File: src/rtl/uart_arb_pkg.sv
// Shared definitions for the UART transmit arbiter: FSM encoding, byte width
// and the default lock timeout (100 ms at 27 MHz).
package uart_arb_pkg;

    typedef enum logic [1:0] {
        ST_IDLE  = 2'b00,
        ST_ISSUE = 2'b01,
        ST_GAP   = 2'b10
    } arb_state_e;

    localparam int UART_BYTE_W          = 8;
    localparam int DEFAULT_LOCK_TIMEOUT = 2700000;

endpackage

File: src/rtl/rr_pick.sv
// Combinational round-robin picker: one-hot grant to the first request found
// above the pointer, wrapping back to index 0.
module rr_pick #(
    parameter int N     = 2,
    parameter int PTR_W = $clog2(N)
) (
    input  logic [N-1:0]     i_req,
    input  logic [PTR_W-1:0] i_ptr,
    output logic [N-1:0]     o_grant,
    output logic             o_found
);

    // Two constant-index passes (above the pointer, then at/below it) express
    // the modulo wrap without a variable rotate.
    always_comb begin
        o_grant = '0;
        o_found = 1'b0;
        for (int i = 0; i < N; i++) begin
            if (!o_found && i_req[i] && (i > int'(i_ptr))) begin
                o_grant[i] = 1'b1;
                o_found    = 1'b1;
            end
        end
        for (int i = 0; i < N; i++) begin
            if (!o_found && i_req[i] && (i <= int'(i_ptr))) begin
                o_grant[i] = 1'b1;
                o_found    = 1'b1;
            end
        end
    end

endmodule

File: src/rtl/uart_tx_arbiter.sv
// Round-robin, packet-locked arbiter sharing one uart_tx between byte sources
// (requester 0: SPI echo path, requester 1: periodic string sender).
module uart_tx_arbiter
    import uart_arb_pkg::*;
#(
    parameter int NUM_REQ      = 2,
    parameter int LOCK_TIMEOUT = DEFAULT_LOCK_TIMEOUT
) (
    input  logic                           i_clk,
    input  logic                           i_reset,
    input  logic [NUM_REQ-1:0]             i_req_valid,
    input  logic [NUM_REQ-1:0]             i_req_last,
    input  logic [UART_BYTE_W*NUM_REQ-1:0] i_req_data,
    output logic [NUM_REQ-1:0]             o_req_ack,
    input  logic                           i_uart_fifo_ready,
    output logic                           o_start_uart,
    output logic [UART_BYTE_W-1:0]         o_uart_tx_data,
    output logic [NUM_REQ-1:0]             o_grant,
    output logic                           o_busy,
    output logic                           o_lock_timeout
);

    localparam int PTR_W = $clog2(NUM_REQ);
    localparam int CNT_W = $clog2(LOCK_TIMEOUT + 1);
    localparam logic [CNT_W-1:0] CNT_LAST = CNT_W'(LOCK_TIMEOUT - 1);

    arb_state_e             r_state, w_state_nxt;
    logic [PTR_W-1:0]       r_ptr, w_ptr_nxt;
    logic [CNT_W-1:0]       r_cnt, w_cnt_nxt;
    logic [NUM_REQ-1:0]     r_grant, w_grant_nxt;
    logic [NUM_REQ-1:0]     r_ack, w_ack_nxt;
    logic                   r_busy, w_busy_nxt;
    logic                   r_start, w_start_nxt;
    logic                   r_tmo, w_tmo_nxt;
    logic                   r_last, w_last_nxt;
    logic [UART_BYTE_W-1:0] r_data, w_data_nxt;

    logic [NUM_REQ-1:0]     w_pick;
    logic                   w_found;
    logic                   w_own_valid;
    logic                   w_own_last;
    logic [UART_BYTE_W-1:0] w_own_data;
    logic [PTR_W-1:0]       w_own_idx;

    rr_pick #(
        .N     (NUM_REQ),
        .PTR_W (PTR_W)
    ) u_pick (
        .i_req   (i_req_valid),
        .i_ptr   (r_ptr),
        .o_grant (w_pick),
        .o_found (w_found)
    );

    // The one-hot grant selects the owner's valid, last flag and byte.
    always_comb begin
        w_own_valid = |(i_req_valid & r_grant);
        w_own_last  = |(i_req_last & r_grant);
        w_own_data  = '0;
        w_own_idx   = '0;
        for (int i = 0; i < NUM_REQ; i++) begin
            if (r_grant[i]) begin
                w_own_data = w_own_data | i_req_data[i*UART_BYTE_W +: UART_BYTE_W];
                w_own_idx  = PTR_W'(i);
            end
        end
    end

    always_comb begin
        w_state_nxt = r_state;
        w_ptr_nxt   = r_ptr;
        w_cnt_nxt   = r_cnt;
        w_grant_nxt = r_grant;
        w_busy_nxt  = r_busy;
        w_last_nxt  = r_last;
        w_data_nxt  = r_data;
        w_start_nxt = 1'b0;
        w_ack_nxt   = '0;
        w_tmo_nxt   = 1'b0;

        case (r_state)
            ST_IDLE: begin
                if (i_uart_fifo_ready && w_found) begin
                    w_grant_nxt = w_pick;
                    w_busy_nxt  = 1'b1;
                    w_cnt_nxt   = '0;
                    w_state_nxt = ST_ISSUE;
                end
            end
            ST_ISSUE: begin
                // A ready-stall with valid high holds the counter; only a silent owner ages the lock.
                if (w_own_valid && i_uart_fifo_ready) begin
                    w_data_nxt  = w_own_data;
                    w_start_nxt = 1'b1;
                    w_ack_nxt   = r_grant;
                    w_last_nxt  = w_own_last;
                    w_cnt_nxt   = '0;
                    w_state_nxt = ST_GAP;
                end else if (r_cnt == CNT_LAST) begin
                    w_tmo_nxt   = 1'b1;
                    w_ptr_nxt   = w_own_idx;
                    w_grant_nxt = '0;
                    w_busy_nxt  = 1'b0;
                    w_state_nxt = ST_IDLE;
                end else if (!w_own_valid && (r_cnt < CNT_LAST)) begin
                    w_cnt_nxt = r_cnt + 1'b1;
                end
            end
            ST_GAP: begin
                if (r_last) begin
                    w_ptr_nxt   = w_own_idx;
                    w_grant_nxt = '0;
                    w_busy_nxt  = 1'b0;
                    w_state_nxt = ST_IDLE;
                end else begin
                    w_state_nxt = ST_ISSUE;
                end
            end
            default: begin
                w_grant_nxt = '0;
                w_busy_nxt  = 1'b0;
                w_state_nxt = ST_IDLE;
            end
        endcase
    end

    always_ff @(posedge i_clk) begin
        if (i_reset) begin
            r_state <= ST_IDLE;
            r_ptr   <= PTR_W'(NUM_REQ - 1);
            r_cnt   <= '0;
            r_grant <= '0;
            r_ack   <= '0;
            r_busy  <= 1'b0;
            r_start <= 1'b0;
            r_tmo   <= 1'b0;
            r_last  <= 1'b0;
            r_data  <= '0;
        end else begin
            r_state <= w_state_nxt;
            r_ptr   <= w_ptr_nxt;
            r_cnt   <= w_cnt_nxt;
            r_grant <= w_grant_nxt;
            r_ack   <= w_ack_nxt;
            r_busy  <= w_busy_nxt;
            r_start <= w_start_nxt;
            r_tmo   <= w_tmo_nxt;
            r_last  <= w_last_nxt;
            r_data  <= w_data_nxt;
        end
    end

    assign o_req_ack      = r_ack;
    assign o_start_uart   = r_start;
    assign o_uart_tx_data = r_data;
    assign o_grant        = r_grant;
    assign o_busy         = r_busy;
    assign o_lock_timeout = r_tmo;

endmodule
File: config.mk
export PLATFORM = asap7
export DESIGN_NAME = uart_tx_arbiter
export DESIGN_NICKNAME = d
export VERILOG_FILES = /design/src/rtl/uart_arb_pkg.sv /design/src/rtl/rr_pick.sv /design/src/rtl/uart_tx_arbiter.sv
export SDC_FILE = /design/constraint.sdc
export NUM_CORES = 1
export LEC_CHECK = 0
export BUFFER_PORTS_ARGS = -buffer_cell BUFx4_ASAP7_75t_R
export CAP_MARGIN = 10
export CORE_UTILIZATION = 53
export CORNER = BC
export DETAILED_ROUTE_END_ITERATION = 6
export PLACE_DENSITY = 0.76
export SLEW_MARGIN = 10
export SYNTH_ARGS = -nofsm -noshare
export SYNTH_HDL_FRONTEND = slang
export SYNTH_SLANG_ARGS = --single-unit
File: constraint.sdc
# times in ps, capacitances in fF
create_clock -name i_clk -period 260 [get_ports i_clk]
set_clock_uncertainty 10 [all_clocks]
set_input_delay 52 -clock i_clk [delete_from_list [all_inputs] [get_ports i_clk]]
set_output_delay 52 -clock i_clk [all_outputs]
set_load 2 [all_outputs]
# Yosys cells after proc, flatten, opt, wreduce, memory -nomap -nowiden

Cells that the tools add are included.
W data, S select, Z words.

Bitwise logic cells: 5
Multipliers: 0
Equal/unequal tests: 10
Reduce and logical (&&, ||, !) cells: 23
Div/mod/pow operators: 0
Order comparisons: 3
Shift-type cells: 0
Muxes and demuxes: 33
Add/sub/neg operators: 1

Operator list:

| cell                    | number |
|---|---|
| $mux W22                | 4 |
| $pmux W22 S2            | 1 |
| $add A22 B1 Y22 const B | 1 |
| $eq A22 B22 Y1 const B  | 1 |
| $lt A22 B22 Y1 const B  | 1 |
| $mux W1                 | 16 |
| $mux W8                 | 2 |
| $mux W2                 | 6 |
| $pmux W2 S3             | 2 |
| $reduce_and A4 Y1       | 3 |
| $ne A3 B3 Y1 const B    | 3 |
| $ne A2 B2 Y1 const B    | 4 |
| $or A8 B8 Y8            | 1 |
| $logic_and A1 B1 Y1     | 7 |
| $reduce_or A2 Y1        | 3 |
| $reduce_or A3 Y1        | 2 |
| $and A2 B2 Y2           | 2 |
| $reduce_and A2 Y1       | 2 |
| $reduce_bool A2 Y1      | 2 |
| $logic_not A1 Y1        | 3 |
| $pmux W1 S3             | 1 |
| $eq A2 B1 Y1 const B    | 1 |
| $eq A2 B2 Y1 const B    | 1 |
| $logic_not A2 Y1        | 1 |
| other kinds (4)         | 5 |

Bits in read-only memories: 0
Latch bits: 0
Bits in writable memories: 0
Register bits after elaboration: 41
Input bits: 23
Memories: 0

# Depth between registers and ports, before layout

Gate-level depths: netlist of the first run.

Depth in word-level cells: 13
Depth in mapped cells: 8
Depth with buffers taken out: 6

# By module

Synthesis of the first run repeated with hierarchy kept, for this count alone.

Cells, all modules: 277
Area total of the unflattened synthesis: 33.738 um2

By module, submodules not included:

| module          | area each (um2) | cells each | times used | sequential area each (um2) |
|---|---|---|---|---|
| uart_tx_arbiter | 33.344          | 273        | 1          | 11.956 |
| rr_pick         | 0.394           | 4          | 1          | 0.000 |

# Least setup slack after synthesis of the first run

OpenSTA, ideal clock, no wires.

Path kind: flip-flop to flip-flop
Start: register r_cnt[1]
End: register r_cnt[12]
Period minus slack after synthesis: 239.4 ps
Data required time: 235.1 ps
Stages on the path, launching flop included: 8
Slack: 20.6 ps
Arrival time: 214.5 ps
Setup time: 14.9 ps
Cell sequence: DFFHQNx1 -> OR5x1 -> AND2x2 -> OR5x1 -> AO32x2 -> BUFx6f -> OA22x2 -> AOI21x1

Cells in the longest elaborated chain, start to end: 5

Ends and longest elaborated chain:

| what                   | line                   | text |
|---|---|---|
| start, declared        | uart_tx_arbiter.sv:29  | `logic [CNT_W-1:0] r_cnt, w_cnt_nxt;` |
| start signal, assigned | uart_tx_arbiter.sv:142 | `r_cnt <= w_cnt_nxt;` |
| $add A22 B1 Y22        | uart_tx_arbiter.sv:106 | `w_cnt_nxt = r_cnt + 1'b1;` |
| $mux W22               | uart_tx_arbiter.sv:105 | `end else if (!w_own_valid && (r_cnt < CNT_LAST)) begin` |
| $mux W22               | uart_tx_arbiter.sv:99  | `end else if (r_cnt == CNT_LAST) begin` |
| $mux W22               | uart_tx_arbiter.sv:92  | `if (w_own_valid && i_uart_fifo_ready) begin` |
| $pmux W22 S2           | uart_tx_arbiter.sv:81  | `case (r_state)` |

Parallel ways exist; a longest one is shown, timed or not. The select of a mux whose other input is x is not followed.
A chain may end at the register's enable or synchronous reset.

# Final worst setup path of the first run

Start: register r_cnt[3]
End: register r_cnt[14]

Same word-level chain as after synthesis.

==> flow_metrics.env, run 1 <==
export IMPL_ys_ff_latch=41
export IMPL_finalSetupViolCount=0
export IMPL_grt_usage_pct=8.68
export IMPL_post_cts_resized=0
export IMPL_syn_cell_area_um2=32.8
export IMPL_syn_nets=285
export IMPL_drt_iter0_drc=60
export IMPL_dp_cells=362
export IMPL_die_height_um=9.87
export IMPL_globalplace_congestion=0.583
export IMPL_fillCellCount=322
export IMPL_core_area_um2=59.2
export IMPL_via_per_inst=7.02
export IMPL_routed_wl_m4_um=73
export IMPL_post_route_period_util_pct=95.3
export IMPL_post_drt_wl_per_cell_um=1.83
export IMPL_fin_util_pct=67.0
export IMPL_p_per_area_nw_per_um2=12500
export IMPL_antenna_cells=0
export IMPL_synth_cell_type_count=30
export IMPL_cp_max_fo=11
export IMPL_crit_path_end_kind="flip-flop"
export IMPL_grt_overflow=0
export IMPL_cts_buffers=5
export IMPL_synthTopCellsByArea="DFFHQNx1 (36%), OA211x2 (6.0%), INVx1 (5.9%), AO221x1 (4.4%), OR3x1 (4.0%)"
export IMPL_maxSlewViolCount=0
export IMPL_final_cells=370
export IMPL_crit_required_ps=284
export IMPL_syn_instance_count=262
export IMPL_multiInputGateArea_um2=17.9
export IMPL_synth_area_leader_cell="DFFHQNx1"
export IMPL_grt_pass1_vias=2367
export IMPL_synth_avg_cell_area_um2=0.125
export IMPL_post_cts_setup_buffers=0
export IMPL_tightest_slew_ps=64.0
export IMPL_min_path_type="in2reg"
export IMPL_ant_nets=0
export IMPL_clockRootBuffer="BUFx2"
export IMPL_synthTopCellsByCount="INVx1 (44), DFFHQNx1 (41), OA211x2 (17)"
export IMPL_insertion_delay_ps=42
export IMPL_status="completed"
export IMPL_die_area_um2=97.4
export IMPL_yosys_warnings=1
export IMPL_p_leak_nw=25.4
export IMPL_arrival_ps=272
export IMPL_p_total_uw=495
export IMPL_cts_hold_buf=0
export IMPL_seq_area_um2=12.0
export IMPL_clk_pin_slew_ps=31
export IMPL_finalCriticalPeriod_ps=248
export IMPL_wl_m2_um=269
export IMPL_cts_tree="built"
export IMPL_crit_path_start_kind="flip-flop"
export IMPL_max_freq_ghz=4.03
export IMPL_grt_max_degree=17
export IMPL_die_w_um=9.87
export IMPL_synth_seq_area_share_pct=36.4
export IMPL_io_buffers=37
export IMPL_clock_sinks=41
export IMPL_synthFlopType="DFFHQNx1"
export IMPL_pwr_share_seq_pct=49.4
export IMPL_first_pass_iters=4
export IMPL_synth_most_common_cell="INVx1"
export IMPL_combPwrFrac_pct=20.2
export IMPL_crit_type="reg2reg"
export IMPL_p_int_uw=350
export IMPL_drive_gt1_share_pct=37.9
export IMPL_fin_nets=336
export IMPL_io_pin_count=38
export IMPL_h_tree_depth=2
export IMPL_drv_cap=0
export IMPL_fin_tns_setup_ps=0
export IMPL_p_sw_share_pct=29.3
export IMPL_dp_hpwl_um=502
export IMPL_clk_path_buf_depth=2
export IMPL_p_clk_share_pct=30.4
export IMPL_wl_um=676
export IMPL_p_sw_uw=145
export IMPL_ir_drop_v=0.00305
export IMPL_rows=28
export IMPL_start_util_pct=55.4
export IMPL_hold_viol=0
export IMPL_post_route_drc_count=0
export IMPL_grt_pass1_wl_mm=1.08
export IMPL_async_reset_ff_share_pct=0
export IMPL_syn_to_final_growth_pct=20.8
export IMPL_yosysTopAreaCellShare_pct=36.4
export IMPL_wl_m3_um=306
export IMPL_rsz0062_at_grt="no"
export IMPL_vias=2596
export IMPL_relSlewSlack_pct=80.0
cell families after synthesis:
group	after synthesis	synth area share, %
AOI/OAI and AO/OA	81	30.0
buffers and inverters	55	8.97
and+or+nand+nor	85	24.6
DFF	41	36.4
stage by stage:
step | cell area [um2] | worst slack [ps] | hold slack, ps
6_report | 39.6 | 12.1 | 24.2
3_3_place_gp | 38.8 | 10.2 | 30.6
5_1_grt | 39.6 | 7.10 | 23.7
3_5_place_dp | 38.8 | 9.17 | 30.7
4_1_cts | 39.6 | 14.5 | 23.5
2_1_floorplan | 32.8 | 20.6 | 28.6
cell usage in the layout, fill, tap and decap left out:
cell type and count:
BUFx6f 1, NAND2x1 12, OA22x2 6, BUFx2 5
INVx5 2, AOI221x1 1, OAI21x1 3, OA21x2 12
AO221x1 10, AO21x1 12, AND4x1 4, BUFx4 37
OR3x1 15, NOR2x1 10, DFFHQNx1 41, OA222x2 1
NOR3x1 3, AND3x1 9, OR5x1 6, AND5x1 1
OR2x2 8, BUFx3 17, BUFx12 1, AO22x1 1
AO32x2 1, NAND2x2 1, AOI211x1 1, AO32x1 1
OR4x1 6, AOI21x1 7, AND2x2 10, OA211x2 17
OAI22x1 8, INVx1 44
final cells by class:
type / instances / share of cell area, %
tap: 56 / 4.12
clock inverter: 2 / 0.515
sequential: 41 / 30.2
timing repair buffer: 55 / 13.6
inverter: 44 / 4.85
multi-input combinational: 166 / 45.2
clock buffer: 6 / 1.51
layer usage:
| layer | vias to the layer above | GRT usage, % | share of wire [%] |
|---|---|---|---|
| M1 | 1044 | - | - |
| M2 | 1367 | 19.5 | 40 |
| M3 | 154 | 16.4 | 45 |
| M4 | 31 | 3.64 | 11 |
| M5 | 0 | 2.97 | 3.7 |
| M6 | 0 | 0 | 0 |
| M7 | - | 0 | 0 |
worst paths after layout:
check / startpoint / endpoint / slack (ps) / depth (start not counted)
setup / recovery: r_cnt[3]$_SDFFE_PP0P_ / r_cnt[14]$_SDFFE_PP0P_ / 12 / 7
hold / removal: i_req_valid[1] / o_grant[0]$_SDFFE_PP0P_ / 24 / 3
setup reg to reg: r_cnt[3]$_SDFFE_PP0P_ / r_cnt[14]$_SDFFE_PP0P_ / 12 / 7
hold reg to reg: r_cnt[11]$_SDFFE_PP0P_ / r_cnt[11]$_SDFFE_PP0P_ / 32 / 1
registers in the layout (all words and copies together), names as in the netlist, 2 cells and up:
signal / count
o_grant: 2
o_req_ack: 2
o_uart_tx_data: 8
r_cnt: 22
r_state: 2
worst max-delay path: stages (launching register included):
cell and delay (ps):
DFFHQNx1 44, OR5x1 43, AND2x2 19, OR5x1 31, AO32x2 42, BUFx3 23
AOI21x1 8, OA21x2 18
power groups by stage:
stage	clock network (mW)	registers (mW)	logic, mW
after detailed placement	0	0.254	0.0993
after floorplan	0	0.255	0.0709
after global routing	0.156	0.245	0.104
final	0.150	0.245	0.100
after CTS	0.150	0.245	0.0998
after global placement	0	0.254	0.0992
No activity file was read; power rests on OpenSTA's default activity.
==> run 2, diff against run 1 <==
--- a/config.mk
+++ b/config.mk
@@ -14,4 +14,6 @@
 export SLEW_MARGIN = 10
 export SYNTH_ARGS = -nofsm -noshare
 export SYNTH_HDL_FRONTEND = slang
+export SYNTH_HIERARCHICAL = 1
+export SYNTH_MINIMUM_KEEP_SIZE = 0
 export SYNTH_SLANG_ARGS = --single-unit
==> flow_metrics.env, run 2 <==
export IMPL_status="completed"
export IMPL_die_area_um2=99.6
export IMPL_maxSlewViolCount=0
export IMPL_post_route_period_util_pct=95.5
export IMPL_final_cell_mix="INVx1 (47), DFFHQNx1 (41), BUFx4 (37)"
export IMPL_post_cts_setup_buffers=0
export IMPL_globalplace_congestion=0.534
export IMPL_core_area_um2=62.2
export IMPL_slowest_delay_ps=54
export IMPL_hold_viol=0
export IMPL_drive_gt1_share_pct=34.7
export IMPL_yosys_warnings=33
export IMPL_finalSetupViolCount=0
export IMPL_rsz0062_at_grt="no"
export IMPL_die_height_um=9.98
export IMPL_yosysTopAreaCellShare_pct=35.4
export IMPL_grt_max_degree=27
export IMPL_synth_most_common_cell="INVx1"
export IMPL_rows=29
export IMPL_cts_hold_buf=0
export IMPL_syn_instance_count=277
export IMPL_async_reset_ff_share_pct=0
export IMPL_r2r_end="r_cnt[16]$_SDFFE_PP0P_"
export IMPL_crit_buf_inv=1
export IMPL_synth_comb_area_leader="compound AO/OA/AOI/OAI gates"
export IMPL_crit_path_end_kind="flip-flop"
export IMPL_r2r_cells=6
export IMPL_synthSimpleGateAreaFrac_pct=25.5
export IMPL_cts_tree="built"
export IMPL_post_route_drc_count=0
export IMPL_p_leak_nw=27.1
export IMPL_synth_seq_area_share_pct=35.4
export IMPL_first_pass_iters=4
export IMPL_synthFlopType="DFFHQNx1"
export IMPL_fin_tns_setup_ps=0
export IMPL_setup_worst_path_start="r_cnt[4]$_SDFFE_PP0P_"
export IMPL_relSlewSlack_pct=79.4
export IMPL_syn_nets=300
export IMPL_fin_nets=348
export IMPL_wl_um=659
export IMPL_max_flop_register="r_cnt"
export IMPL_pre_cts_ws_ps=3.23
export IMPL_p_per_area_nw_per_um2=12700
export IMPL_min_to="r_cnt[14]$_SDFFE_PP0P_"
export IMPL_via_per_inst=7.15
export IMPL_finalCriticalPeriod_ps=248
export IMPL_synthTopCellsByArea="DFFHQNx1 (35%), AO221x1 (6.5%), INVx1 (6.1%), OA211x2 (5.2%), AND3x1 (4.1%)"
export IMPL_crit_path_start_kind="flip-flop"
export IMPL_p_total_uw=521
export IMPL_synth_compound_area_share_pct=28.4
export IMPL_drv_cap=0
export IMPL_start_util_pct=54.3
export IMPL_tightest_slew_ps=65.8
export IMPL_max_freq_ghz=4.03
export IMPL_synth_cell_type_count=32
export IMPL_worstHoldPathCells=2
export IMPL_fin_ws_ps=11.7
export IMPL_die_w_um=9.98
export IMPL_fin_util_pct=65.9
export IMPL_synth_xor_area_share_pct=0.475
export IMPL_final_common_cell="INVx1"
export IMPL_cts_buffers=5
export IMPL_synth_area_leader_cell="DFFHQNx1"
export IMPL_ir_drop_v=0.00455
export IMPL_path_cells="OR5x1 > OR4x1 > OR3x4 > OR3x1 > INVx1 > AO221x1"
export IMPL_min_delay_start="i_reset"
export IMPL_syn_cell_area_um2=33.7
export IMPL_largest_reg_flops=22
export IMPL_grt_pass1_wl_mm=1.11
export IMPL_drt_iter0_drc=79
export IMPL_cp_slowest_cell="OR5x1"
export IMPL_ys_ff_latch=41
export IMPL_vias=2746
export IMPL_grt_usage_pct=8.45
export IMPL_io_pin_count=38
export IMPL_clk_pin_slew_ps=28
export IMPL_ant_nets=0
export IMPL_synth_avg_cell_area_um2=0.122
export IMPL_synthAdderAreaFrac_pct=0
export IMPL_min_path_type="in2reg"
export IMPL_worstReg2RegStart="r_cnt[4]$_SDFFE_PP0P_"
export IMPL_antenna_cells=0
export IMPL_synthTopCellsByCount="INVx1 (47), DFFHQNx1 (41), AND3x1 (16)"
export IMPL_crit_required_ps=282
export IMPL_post_cts_resized=0
export IMPL_grt_pass1_vias=2566
export IMPL_crit_type="reg2reg"
export IMPL_path_delay_family="simple AND/OR/NAND/NOR gates"
export IMPL_clk_path_buf_depth=2
export IMPL_insertion_delay_ps=40
export IMPL_cp_max_fo=8
export IMPL_dp_hpwl_um=508
export IMPL_syn_to_final_growth_pct=21.4
export IMPL_clock_sinks=41
export IMPL_io_buffers=37
export IMPL_grt_overflow=0
export IMPL_arrival_ps=270
export IMPL_h_tree_depth=2
export IMPL_clockRootBuffer="BUFx2"
export IMPL_post_drt_wl_per_cell_um=1.72
export IMPL_r2r_slack_ps=12
[run 2: cell count changes after synthesis, moves of 6 or more]
cell / before / now
AO32x1: 1 / 10
OAI22x1: 8 / 0
AND3x1: 9 / 16
AND4x1: 4 / 10
NAND2x1: 12 / 6
OA22x2: 6 / 0
[run 2: metrics by stage]
step / cell area, um2 / instances / hold WS [ps]
detailed placement: 39.7 / 376 / 41.1
floorplan: 33.7 / 277 / 37.8
CTS: 41.0 / 384 / 14.9
finish: 41.0 / 384 / 16.8
global placement: 39.7 / 376 / 41.0
global route: 41.0 / 384 / 15.5
[run 2: kinds of logic (layout without fill, tap and decap cells)]
logic type / after synthesis / in the layout
flip-flops: 41 / 41
XOR/XNOR: 1 / 1
buffers and inverters: 64 / 113
AO/OA/AOI/OAI: 80 / 80
AND/OR/NAND/NOR: 91 / 91
[run 2: routing by layer]
metal	part of all wire [%]	wire length, um	track usage [%]
M2	37	245	19.4
M3	48	317	16.7
M4	9.4	62	1.97
M5	5.0	33	3.00
M6	0	0	0
M7	0	0	0
[run 2: layout make-up]
class	instances	area (um2)
clock buffer	8	1.27
fill	356	21.2
inverter	48	2.11
multi-input combinational	172	18.3
sequential	41	12.0
tap	58	1.69
timing repair buffer	57	5.58
[run 2: where the power goes]
| part | internal [mW] | switching [mW] | total, mW |
|---|---|---|---|
| Sequential | 0.240 | 0.00157 | 0.241 |
| Combinational | 0.0352 | 0.0330 | 0.0682 |
| Clock | 0.129 | 0.0820 | 0.211 |
| Total | 0.404 | 0.117 | 0.521 |
[run 2: worst max-delay path by stage]
stage	endpoint	slack [ps]	cells past startpoint
after detailed placement	r_cnt[20]$_SDFFE_PP0P_	3	8
after global routing	r_cnt[16]$_SDFFE_PP0P_	6	6
after floorplan	r_cnt[21]$_SDFFE_PP0P_	11	8
final	r_cnt[16]$_SDFFE_PP0P_	12	6
after CTS	r_cnt[16]$_SDFFE_PP0P_	14	6
after global placement	r_cnt[2]$_SDFFE_PP0P_	5	8
==> run 3, diff against run 2 <==
--- a/config.mk
+++ b/config.mk
@@ -5,12 +5,13 @@
 export SDC_FILE = /design/constraint.sdc
 export NUM_CORES = 1
 export LEC_CHECK = 0
+export ABC_AREA = 1
 export BUFFER_PORTS_ARGS = -buffer_cell BUFx4_ASAP7_75t_R
 export CAP_MARGIN = 10
 export CORE_UTILIZATION = 53
 export CORNER = BC
 export DETAILED_ROUTE_END_ITERATION = 6
-export PLACE_DENSITY = 0.76
+export PLACE_DENSITY = 0.75
 export SLEW_MARGIN = 10
 export SYNTH_ARGS = -nofsm -noshare
 export SYNTH_HDL_FRONTEND = slang
==> flow_metrics.env, run 3 <==
export IMPL_status="completed"
export IMPL_synth_seq_area_share_pct=25.8
export IMPL_post_route_drc_count=0
export IMPL_syn_cell_area_um2=46.4
export IMPL_grt_pass1_vias=3042
export IMPL_min_delay_start="i_reset"
export IMPL_yosys_warnings=33
export IMPL_drive_gt1_share_pct=29.8
export IMPL_finalCriticalPeriod_ps=232
export IMPL_synthFlopType="DFFHQNx1"
export IMPL_post_cts_setup_buffers=0
export IMPL_clockRootBuffer="BUFx2"
export IMPL_largest_reg_flops=22
export IMPL_clk_path_buf_depth=2
export IMPL_max_freq_ghz=4.31
export IMPL_ys_ff_latch=41
export IMPL_p_leak_nw=32.9
export IMPL_max_flop_register="r_cnt"
export IMPL_tightest_slew_ps=62.1
export IMPL_ir_drop_v=0.00401
export IMPL_grt_pass1_wl_mm=1.31
export IMPL_grt_max_degree=20
export IMPL_synth_avg_cell_area_um2=0.117
export IMPL_grt_overflow=0
export IMPL_die_height_um=11.4
export IMPL_wl_m2_um=298
export IMPL_fin_nets=455
export IMPL_die_area_um2=129
export IMPL_synth_area_leader_cell="DFFHQNx1"
export IMPL_first_pass_iters=2
export IMPL_syn_nets=419
export IMPL_core_area_um2=85.3
export IMPL_min_to="o_grant[1]$_SDFFE_PP0P_"
export IMPL_combPwrFrac_pct=18.5
export IMPL_fillCellCount=484
export IMPL_h_tree_depth=2
export IMPL_dp_hpwl_um=603
export IMPL_yosysTopAreaCellShare_pct=25.8
export IMPL_ant_nets=0
export IMPL_insertion_delay_ps=41
export IMPL_pwr_share_seq_pct=50.1
export IMPL_seq_area_um2=12.0
export IMPL_wl_m3_um=397
export IMPL_async_reset_ff_share_pct=0
export IMPL_clock_sinks=41
export IMPL_grt_usage_pct=7.80
export IMPL_multiInputGateArea_um2=29.2
export IMPL_p_sw_uw=144
export IMPL_globalplace_congestion=0.522
export IMPL_post_drt_wl_per_cell_um=1.54
export IMPL_p_sw_share_pct=29.6
export IMPL_io_pin_count=38
export IMPL_wl_um=774
export IMPL_routed_wl_m4_um=56
export IMPL_r2r_cells=9
export IMPL_p_per_area_nw_per_um2=9330
export IMPL_cts_buffers=5
export IMPL_crit_path_start_kind="flip-flop"
export IMPL_r2r_end="r_cnt[17]$_SDFFE_PP0P_"
export IMPL_p_int_uw=342
export IMPL_post_route_period_util_pct=89.3
export IMPL_io_buffers=37
export IMPL_start_util_pct=54.4
export IMPL_final_common_cell="INVx1"
export IMPL_post_cts_resized=0
export IMPL_hold_viol=0
export IMPL_top_signal_layer_used="M5"
export IMPL_cts_hold_buf=0
export IMPL_worstHoldPathCells=2
export IMPL_die_w_um=11.4
export IMPL_synth_most_common_cell="INVx1"
export IMPL_clk_pin_slew_ps=31
export IMPL_rsz0062_at_grt="no"
export IMPL_rows=34
export IMPL_synth_cell_type_count=31
export IMPL_synthTopCellsByArea="DFFHQNx1 (26%), NAND2x1 (10%), NOR2x1 (8.9%), AOI21x1 (8.8%), NAND3x1 (5.5%)"
export IMPL_drt_iter0_drc=82
export IMPL_worstReg2RegStart="r_cnt[6]$_SDFFE_PP0P_"
export IMPL_maxSlewViolCount=0
export IMPL_p_clk_share_pct=31.4
export IMPL_synthTopCellsByCount="INVx1 (56), NAND2x1 (54), NOR2x1 (47)"
export IMPL_arrival_ps=252
export IMPL_final_cell_mix="INVx1 (56), NAND2x1 (54), NOR2x1 (47)"
export IMPL_cts_tree="built"
export IMPL_crit_type="reg2reg"
export IMPL_syn_instance_count=396
export IMPL_r2r_slack_ps=28
export IMPL_drv_cap=0
export IMPL_fin_tns_setup_ps=0
export IMPL_fin_util_pct=61.0
export IMPL_relSlewSlack_pct=80.6
export IMPL_cp_max_fo=6
export IMPL_finalSetupViolCount=0
export IMPL_syn_to_final_growth_pct=12.1
export IMPL_vias=3133
export IMPL_via_per_inst=6.25
export IMPL_crit_required_ps=279
export IMPL_min_path_type="in2reg"
export IMPL_antenna_cells=0
export IMPL_crit_path_end_kind="flip-flop"
[run 3: cell count changes in the layout (fill, tap and decap cells not counted), moves of 10 or more]
cell | before | now
AO221x1 | 15 | 0
AO32x1 | 10 | 0
AOI21x1 | 3 | 35
NAND2x1 | 6 | 54
NAND2x2 | 0 | 14
NAND3x1 | 0 | 16
NOR2x1 | 15 | 47
OA211x2 | 15 | 1
OA21x2 | 8 | 20
OR3x1 | 12 | 1
[run 3: power groups by stage]
stage | logic, mW | clock network (mW) | registers, mW
floorplan | 0.0713 | 0 | 0.251
global placement | 0.0896 | 0 | 0.252
detailed placement | 0.0900 | 0 | 0.252
CTS | 0.0903 | 0.156 | 0.243
global route | 0.0935 | 0.161 | 0.243
finish | 0.0897 | 0.153 | 0.243
[run 3: how the worst max path moves through the flow]
stage / slack, ps / end / start
5_1_grt: 19 / r_cnt[18]$_SDFFE_PP0P_ / r_cnt[6]$_SDFFE_PP0P_
4_1_cts: 29 / r_cnt[17]$_SDFFE_PP0P_ / r_cnt[6]$_SDFFE_PP0P_
6_report: 28 / r_cnt[17]$_SDFFE_PP0P_ / r_cnt[6]$_SDFFE_PP0P_
3_5_place_dp: 19 / r_cnt[3]$_SDFFE_PP0P_ / i_req_valid[0]
3_3_place_gp: 20 / r_cnt[5]$_SDFFE_PP0P_ / i_req_valid[0]
2_1_floorplan: 37 / r_cnt[10]$_SDFFE_PP0P_ / r_cnt[17]$_SDFFE_PP0P_
[run 3: logic make-up (layout without fill, tap and decap cells)]
family                    Yosys count  count (layout)  share of synthesized area, %
buffers and inverters              84             121                          11.2
AOI/OAI and AO/OA                  88              88                          21.3
and+or+nand+nor                   178             178                          39.9
DFF                                41              41                          25.8
xor gates and xnor gates            5               5                          1.73
[run 3: critical path, stage by stage (launching register included)]
cell      delay (ps)
DFFHQNx1          56
NOR2x1            22
NAND2x1           25
NOR2x2            21
NAND2x1           26
NOR2x1            12
XOR2x2            21
NOR2x1             8
NAND2x1            8
AOI21x1           10
[run 3: area by class of cell]
| cell class | count | area share (%) |
|---|---|---|
| Sequential cell | 41 | 23.0 |
| Clock inverter | 1 | 0.196 |
| Tap cell | 68 | 3.81 |
| Timing Repair Buffer | 52 | 10.1 |
| Inverter | 61 | 5.30 |
| Clock buffer | 7 | 1.37 |
| Multi-Input combinational cell | 271 | 56.2 |
[run 3: stage by stage]
step                      hold slack (ps)  setup WS, ps  instance area, um2  std cells  total power, mW
after floorplan                      24.1          37.2                46.4        396            0.322
after global placement               25.1          20.2                51.2        493            0.342
after detailed placement             25.3          19.0                51.2        493            0.342
after CTS                            21.7          29.2                52.0        501            0.489
after global routing                 22.3          18.9                52.0        501            0.498
final                                23.6          27.8                52.0        501            0.485
[run 3: layer usage]
layer	vias up	global-route usage [%]
M2	1680	17.1
M3	109	16.9
M5	0	1.56
M4	27	2.04
M7	-	0
M6	0	0
M1	1317	-
